### config.mk
export PLATFORM = asap7
export DESIGN_NAME = rr_mux_sel_scanner
export DESIGN_NICKNAME = d
export VERILOG_FILES = /design/src/rtl/rr_scan_pkg.sv /design/src/rtl/rr_pick.sv /design/src/rtl/rr_mux_sel_scanner.sv
export SDC_FILE = /design/constraint.sdc
export NUM_CORES = 1
export LEC_CHECK = 0
export ABC_CLOCK_PERIOD_IN_PS = 550
export BUFFER_PORTS_ARGS = -buffer_cell BUFx4_ASAP7_75t_R
export CORE_ASPECT_RATIO = 1.4
export CORE_UTILIZATION = 56
export CORNER = WC
export DETAILED_ROUTE_END_ITERATION = 12
export GPL_ROUTABILITY_DRIVEN = 0
export PLACE_DENSITY_LB_ADDON = 0.3
export SLEW_MARGIN = 20
export SYNTH_ARGS = -nofsm -noshare
export SYNTH_HDL_FRONTEND = slang
export SYNTH_SLANG_ARGS = --single-unit
### constraint.sdc
# times in ps, capacitances in fF
create_clock -name clk -period 550 [get_ports clk]
set_clock_uncertainty 10 [all_clocks]
set_input_delay 55 -clock clk [delete_from_list [all_inputs] [get_ports clk]]
set_output_delay 55 -clock clk [all_outputs]
set_load 0.5 [all_outputs]
### src/rtl/rr_scan_pkg.sv
// Shared types and widths for the round-robin mux select scanner.
package rr_scan_pkg;
    localparam int NCH   = 4;
    localparam int SEL_W = 2;
    localparam int CNT_W = 8;

    typedef enum logic [1:0] {
        IDLE  = 2'd0,
        GRANT = 2'd1,
        GAP   = 2'd2
    } scan_state_e;
endpackage

### src/rtl/rr_pick.sv
// Combinational rotate-priority picker: searches last+1, last+2, last+3, last (mod 4).
module rr_pick
    import rr_scan_pkg::*;
(
    input  logic [NCH-1:0]   req,
    input  logic [SEL_W-1:0] last,
    output logic [SEL_W-1:0] pick,
    output logic             any
);
    logic [SEL_W-1:0] idx;

    always_comb begin
        pick = last;
        any  = |req;
        idx  = '0;
        // Walk from the farthest offset down so the nearest requester after last wins.
        for (int i = NCH; i >= 1; i--) begin
            idx = last + SEL_W'(i);
            if (req[idx]) pick = idx;
        end
    end
endmodule

### src/rtl/rr_mux_sel_scanner.sv
// Round-robin sel/enable sequencer for a downstream 4-to-1 mux.
// Define SCAN_GAP_EN to insert one enable=0 cycle between consecutive grants.
module rr_mux_sel_scanner
    import rr_scan_pkg::*;
#(
    parameter int DWELL = 4
) (
    input  logic             clk,
    input  logic             rst,
    input  logic [NCH-1:0]   req,
    input  logic             hold,
    output logic [SEL_W-1:0] sel,
    output logic             enable,
    output logic             grant_done,
    output logic [1:0]       dbg_state
);
    localparam logic [CNT_W-1:0] LOAD = CNT_W'(DWELL - 1);

    scan_state_e      state;
    logic [CNT_W-1:0] cnt;
    logic [SEL_W-1:0] last;
    logic [SEL_W-1:0] pick;
    logic             any;
    logic             grant_end;

    rr_pick u_pick (
        .req  (req),
        .last (last),
        .pick (pick),
        .any  (any)
    );

    // Dwell expiry and requester drop collapse into one end-of-grant event; hold masks both.
    assign grant_end  = (state == GRANT) && !hold && ((cnt == '0) || !req[sel]);
    assign grant_done = grant_end;
    assign dbg_state  = state;

    always_ff @(posedge clk or posedge rst) begin
        if (rst) begin
            state  <= IDLE;
            cnt    <= '0;
            last   <= SEL_W'(NCH - 1);
            sel    <= '0;
            enable <= 1'b0;
        end else if (!hold) begin
            case (state)
                IDLE: begin
                    if (any) begin
                        state  <= GRANT;
                        sel    <= pick;
                        last   <= pick;
                        cnt    <= LOAD;
                        enable <= 1'b1;
                    end
                end
                GRANT: begin
                    if (grant_end) begin
`ifdef SCAN_GAP_EN
                        state  <= GAP;
                        enable <= 1'b0;
`else
                        if (any) begin
                            state  <= GRANT;
                            sel    <= pick;
                            last   <= pick;
                            cnt    <= LOAD;
                            enable <= 1'b1;
                        end else begin
                            state  <= IDLE;
                            enable <= 1'b0;
                        end
`endif
                    end else begin
                        cnt <= cnt - CNT_W'(1);
                    end
                end
                GAP: begin
                    if (any) begin
                        state  <= GRANT;
                        sel    <= pick;
                        last   <= pick;
                        cnt    <= LOAD;
                        enable <= 1'b1;
                    end else begin
                        state <= IDLE;
                    end
                end
                default: begin
                    state  <= IDLE;
                    enable <= 1'b0;
                end
            endcase
        end
    end
endmodule

==> results of run 1 <==
## flip-flops by register name (all words and copies together), names as in the netlist
signal,count
dbg_state,1
last,2
cnt,8
sel,2
## worst max-delay path by stage
stage                  startpoint  slack, ps  cells past startpoint            endpoint
6_report       cnt[0]$_DFFE_PP0N_         25                      5          grant_done
5_1_grt        cnt[0]$_DFFE_PP0N_          7                      5          grant_done
4_1_cts        cnt[0]$_DFFE_PP0N_         26                      5          grant_done
3_5_place_dp   cnt[0]$_DFFE_PP0N_        101                      5          grant_done
3_3_place_gp   cnt[0]$_DFFE_PP0N_        110                      5          grant_done
2_1_floorplan  cnt[0]$_DFFE_PP0N_        127                      7  cnt[4]$_DFFE_PP0N_
## Yosys cell counts, types with 2 or more instances
cell and n:
DFFASRHQNx1 13, INVx1 13, OA21x2 8, OR3x1 8, OA211x2 7, NAND2x1 6
OAI21x1 6, AOI21x1 5, AND2x2 3, BUFx2 3, AND3x1 2, AO21x1 2
AO22x1 2, BUFx6f 2
## cell type report
| type | instances | area, µm² | share of cell area |
|---|---|---|---|
| flip-flops and latches | 13 | 4.928 | 0.3291 |
| clock buffers | 4 | 0.2916 | 0.01947 |
| well taps | 40 | 1.166 | 0.07790 |
| tie cells | 14 | 0.6124 | 0.04090 |
| repair buffers | 11 | 1.123 | 0.07498 |
| inverters | 14 | 0.6269 | 0.04187 |
| multi-input cells | 58 | 6.226 | 0.4158 |
## layer usage
layer  GRT usage  vias up  share of wire
M7             0        -              0
M6             0        0              0
M5       0.02514        0          0.023
M4       0.01890        9          0.063
M3        0.1557       44           0.57
M2        0.1223      471           0.34
M1             -      345              -
## cell families after synthesis
logic type | after synthesis | share of synthesized area
other | 2 | 0.006952
AO/OA/AOI/OAI | 32 | 0.2874
buffers and inverters | 21 | 0.1066
flip-flops | 13 | 0.3917
XOR/XNOR | 1 | 0.01275
AND/OR/NAND/NOR | 25 | 0.1947
## per-stage QoR
step	worst slack [ps]	std cells	power, W	util	cell area, µm²
2_1_floorplan	127.1	106	0.00008890	-	13.11
3_3_place_gp	110.1	150	0.00009203	0.6897	14.68
3_5_place_dp	100.9	150	0.00009307	0.6897	14.68
4_1_cts	25.51	154	0.0001056	0.7034	14.97
5_1_grt	7.172	154	0.0001098	0.7034	14.97
6_report	24.66	154	0.0001054	0.7034	14.97
## power groups by stage
stage / Clock [W] / Combinational (W) / Sequential [W]
floorplan: 0 / 0.0000524 / 0.0000365
global placement: 0 / 0.0000519 / 0.0000401
detailed placement: 0 / 0.0000526 / 0.0000405
CTS: 0.0000130 / 0.0000528 / 0.0000398
global route: 0.0000138 / 0.0000552 / 0.0000407
finish: 0.0000128 / 0.0000528 / 0.0000398
## cells in the final DEF (no fill, tap or decap), drive strengths merged
cell type	count
BUF	15
INV	14
DFFASRHQN	13
TIEHI	13
OA21	8
OR3	8
OA211	7
NAND2	6
OAI21	6
AOI21	5
AND2	3
AND3	2
AO21	2
AO22	2
OR2	2
OA22	1
OR4	1
AND5	1
AND4	1
NOR2	1
AO32	1
XNOR2	1
TIELO	1
## worst max-delay path, stage by stage (launching register included)
cell and delay, ps:
DFFASRHQNx1 118, AND5x2 77, AND4x1 49, OR3x1 58, AND3x1 56, BUFx4 40
==> reports/qor.csv, run 1 <==
stage,metric,value,unit
synth,avgSynthCellArea,0.1339,µm²
worst_setup_path,reg2reg_from,cnt[1]$_DFFE_PP0N_,
timing,fin_crit_sh,0.9552,
clock_network,cts_tree,done,
synth,yosys.area.top_type,DFFASRHQNx1,
die,rows,20,
clock_network,path_clk_slew,37,ps
global_route,grt_pass1_wl,380,µm
clock_network,cts_setup_buffers,0,
timing,setup_violations,0,
pwr,intPower,0.00006505,W
worst_setup_path,crit_fanout,8,
timing,hold_viol,0,
die,die_x,6.006,µm
pwr,clock_power_share,0.121,
cells_and_area,drive_above_1_share,0.3421,
pwr,pwr-share-comb,0.501,
die,core,21.29,µm²
route,drt_pass1_iterations,2,
worst_setup_path,end_kind,output port,
synth,syn_inst,94,
worst_setup_path,timing.rr.end,cnt[4]$_DFFE_PP0N_,
hold_path,hold_path.class,in -> async,
timing,rsz0062_at_grt,false,
clock_network,clk_latency,62,ps
synth,netlist.area_leader.share,0.3917,
clock_network,clockBufferDepth,2,
clock_network,cts-resized-gates,0,
run,cap_viol_max_count,0,
worst_setup_path,r2r_slack,116,ps
pwr,p_switching,0.00004020,W
synth,ys_seq_area_frac,0.3917,
route,drtIter0Drc,29,
synth,synth.distinct_cells,28,
route,antenna_left,0,
clock_network,cts-hold-fix-buffers,0,
cells_and_area,insertedDiodeCount,0,
worst_setup_path,critPathKind,reg -> out,
synth,ys.flop_type,DFFASRHQNx1,
placement,dp_hpwl,178.2,µm
route,routed-wl-m3,126,µm
synth,async_flop_share,1.000,
timing,worstMarginPinSlew,178.3,ps
synth,ys_top_cells_by_area,"DFFASRHQNx1 (39%), OA211x2 (6.5%), OA21x2 (6.5%)",
pwr,sequentialPowerShare,0.378,
global_route,gr-total-overflow,0,
global_route,grt_pass1_vias,848,
worst_setup_path,timing.critical_path.required,485,ps
run_status,outcome,completed,
die,ioPinCount,13,
placement,portBuffers,11,
die,dieHeight,7.608,µm
timing,finalCriticalPeriod,525.3,ps
global_route,grt_max_degree,14,
synth,yosysWarningCount,1,
timing,timing.setup.tns,0,ps
route,wl,222,µm
clock_network,ctsHtreeMaxLevel,1,
cells_and_area,fillers,134,
cells_and_area,final_nets,122,
synth,ys_ff_latch,13,
pwr,swShare,0.3814,
route,wire_per_inst,1.442,µm
global_route,track_usage,0.06696,
timing,holdWs,31.43,ps
pwr,vdd_drop_max,2.549,mV
route,vias,869,
synth,syn_area,12.58,µm²
route,wl_m2,76,µm
timing,slew_headroom,0.4427,
worst_setup_path,reg2reg_depth,5,
worst_setup_path,start_kind,register,
timing,final_max_slew_viol_count,0,
clock_network,cts_sinks,13,
cells_and_area,synthToLayoutAreaGrowth,19.00,%
timing,fmax,1904,MHz
clock_network,cts_root_buf,BUFx2,
route,drc,0,
pwr,p_leak,135.3,nW
die,initial_core_util,0.5911,
clock_network,numCtsBuffers,3,
pwr,p_per_area,7038,nW/µm²
die,die_area,45.69,µm²
route,via_per_inst,5.643,
route,wl_m4,14,µm
worst_setup_path,cp_data_arrival_time,460,ps
No activity file was read; power rests on OpenSTA's default activity.
==> inputs of run 2 (changes only) <==
Settings changed: ABC_CLOCK_PERIOD_IN_PS 550 to 513, PLACE_DENSITY set to 0.79, PLACE_DENSITY_LB_ADDON 0.3 to unset.
Clock period 550 ps to 513 ps, I/O delays scaled along.
==> run 2 against run 1 <==
  * Flip-flop and latch count stayed put
  * Sequential share of layout area is 0.78 points lower
  * Utilization is 1.7 points higher
  * Die area stayed put
  * Highest routed layer unchanged
  * Via count is 4.8% higher
==> reports/qor.csv, run 2 (synthesis gave the netlist of run 1 again) <==
stage,metric,value,unit,change
timing,finalCriticalPeriod,498.7,ps,
run,cap_viol_max_count,0,,unchanged
route,drt_pass1_iterations,2,,unchanged
hold_path,hold_path.class,in -> async,,unchanged
die,dieHeight,7.608,µm,unchanged
worst_setup_path,crit_family,simple AND/OR/NAND/NOR gates,,unchanged
global_route,grt_pass1_vias,851,,was 848
clock_network,cts_sinks,13,,unchanged
cells_and_area,fillers,118,,was 134
worst_setup_path,start_kind,register,,unchanged
timing,holdWs,28.55,ps,was 31.43 ps
clock_network,cts-hold-fix-buffers,0,,unchanged
die,core,21.29,µm²,unchanged
pwr,vdd_drop_max,3.584,mV,was 2.549 mV
clock_network,cts_tree,done,,unchanged
timing,final_max_slew_viol_count,0,,unchanged
cells_and_area,largest_register,cnt,,unchanged
timing,timing.setup.tns,0,ps,unchanged
clock_network,cts_root_buf,BUFx2,,unchanged
worst_setup_path,critPathKind,reg -> out,,unchanged
worst_setup_path,cp_data_arrival_time,437,ps,was 460 ps
pwr,p_total,0.0001197,W,was 0.0001054 W
die,die_x,6.006,µm,unchanged
clock_network,path_clk_slew,39,ps,was 37 ps
die,initial_core_util,0.5911,,unchanged
route,drc,0,,unchanged
clock_network,clockBufferDepth,2,,unchanged
route,drtIter0Drc,23,,was 29
placement,dp_hpwl,180.4,µm,was 178.2 µm
worst_setup_path,critPathBufInv,1,,unchanged
run_status,outcome,completed,,unchanged
route,wire_per_inst,1.459,µm,was 1.442 µm
placement,portBuffers,11,,unchanged
global_route,gr-total-overflow,0,,unchanged
worst_setup_path,crit_fanout,8,,unchanged
timing,fin_crit_sh,0.9722,,
cells_and_area,largest_reg_flops,8,,unchanged
global_route,grt_max_degree,14,,unchanged
worst_setup_path,path_cells,"NAND2x1, OA211x2, OR3x2, AND3x1, BUFx4",,"was AND5x2, AND4x1, OR3x1, AND3x1, BUFx4"
worst_setup_path,worstSetupStartpoint,sel[0]$_DFFE_PP0P_,,was cnt[0]$_DFFE_PP0N_
route,wl,229,µm,was 222 µm
clock_network,clk_latency,62,ps,about the same
die,ioPinCount,13,,unchanged
worst_setup_path,reg2reg_from,sel[0]$_DFFE_PP0P_,,was cnt[1]$_DFFE_PP0N_
worst_setup_path,end_kind,output port,,unchanged
timing,worstMarginPinSlew,183.6,ps,was 178.3 ps
global_route,track_usage,0.06686,,was 0.06696
clock_network,ctsHtreeMaxLevel,1,,unchanged
timing,setup_violations,0,,unchanged
worst_setup_path,max_stage_delay,133,ps,was 118 ps
cells_and_area,final_nets,125,,was 122
cells_and_area,synthToLayoutAreaGrowth,21.90,%,was 19.00%
pwr,p_per_area,7801,nW/µm²,was 7038 nW/µm²
cells_and_area,drive_above_1_share,0.3675,,was 0.3421
route,antenna_left,0,,unchanged
global_route,grt_pass1_wl,376,µm,was 380 µm
timing,fmax,2005,MHz,
cells_and_area,layout_common_cells,"INVx1 (13), DFFASRHQNx1 (13), TIEHIx1 (13)",,unchanged
timing,hold_viol,0,,unchanged
die,rows,20,,unchanged
timing,slew_headroom,0.4261,,was 0.4427
die,die_area,45.69,µm²,unchanged
clock_network,numCtsBuffers,3,,unchanged
worst_setup_path,slowest_stage,DFFASRHQNx1,,unchanged
cells_and_area,reg_top3,"cnt x8, last x2, sel x2",,unchanged
route,vias,911,,was 869
route,via_per_inst,5.803,,was 5.643
timing,rsz0062_at_grt,false,,unchanged
cells_and_area,insertedDiodeCount,0,,unchanged
pwr,p_leak,143.3,nW,was 135.3 nW
worst_setup_path,timing.critical_path.required,452,ps,was 485 ps
-- run 2: through the flow --
step                instances  utilization  cell area, µm²  setup WS, ps
finish                    157       0.7205           15.34         14.25
detailed placement        151       0.6932           14.76         68.79
floorplan                 106            -           13.11         90.09
CTS                       157       0.7199           15.32         6.390
global route              157       0.7205           15.34         1.416
global placement          151       0.6932           14.76         76.37
-- run 2: layout make-up --
cell class,instances,area (µm²),share of cell area
inverter,14,0.6269,0.04087
timing repair buffer,14,1.341,0.08745
sequential,13,4.928,0.3213
multi-input combinational,58,6.240,0.4068
clock buffer,4,0.4228,0.02757
tap,40,1.166,0.07605
tie,14,0.6124,0.03992
-- run 2: worst paths after layout --
path                                                 end  slack (ps)  cells after the start
worst min-delay path                  cnt[3]$_DFFE_PP0N_          29                      2
worst min register to register        cnt[7]$_DFFE_PP0N_          80                      1
worst max-delay path                          grant_done          14                      5
min in group clk                dbg_state[0]$_DFFE_PP0P_          61                      4
max in group asynchronous            last[0]$_DFFE_PP1P_         376                      2
worst max register to register        cnt[4]$_DFFE_PP0N_          86                      5
-- run 2: repair_timing --
| action | 4_1_cts | 5_1_grt |
|---|---|---|
| pin swaps | 0 | 0 |
| endpoints found under the setup margin | 1 | 1 |
| setup buffers | 2 | 0 |
| gates resized for setup | 0 | 1 |
-- run 2: layer usage --
layer,GRT usage,vias up,wire [µm]
M4,0.01701,10,19
M3,0.1440,55,123
M6,0,0,0
M7,0,-,0
M1,-,351,-
M5,0.03073,0,8
M2,0.1334,495,78
-- run 2: report_power, final --
part / internal [W] / switching (W)
Combinational: 0.0000338 / 0.0000270
Clock: 0.0000110 / 0.00000806
Sequential: 0.0000307 / 0.00000890
Total: 0.0000755 / 0.0000440
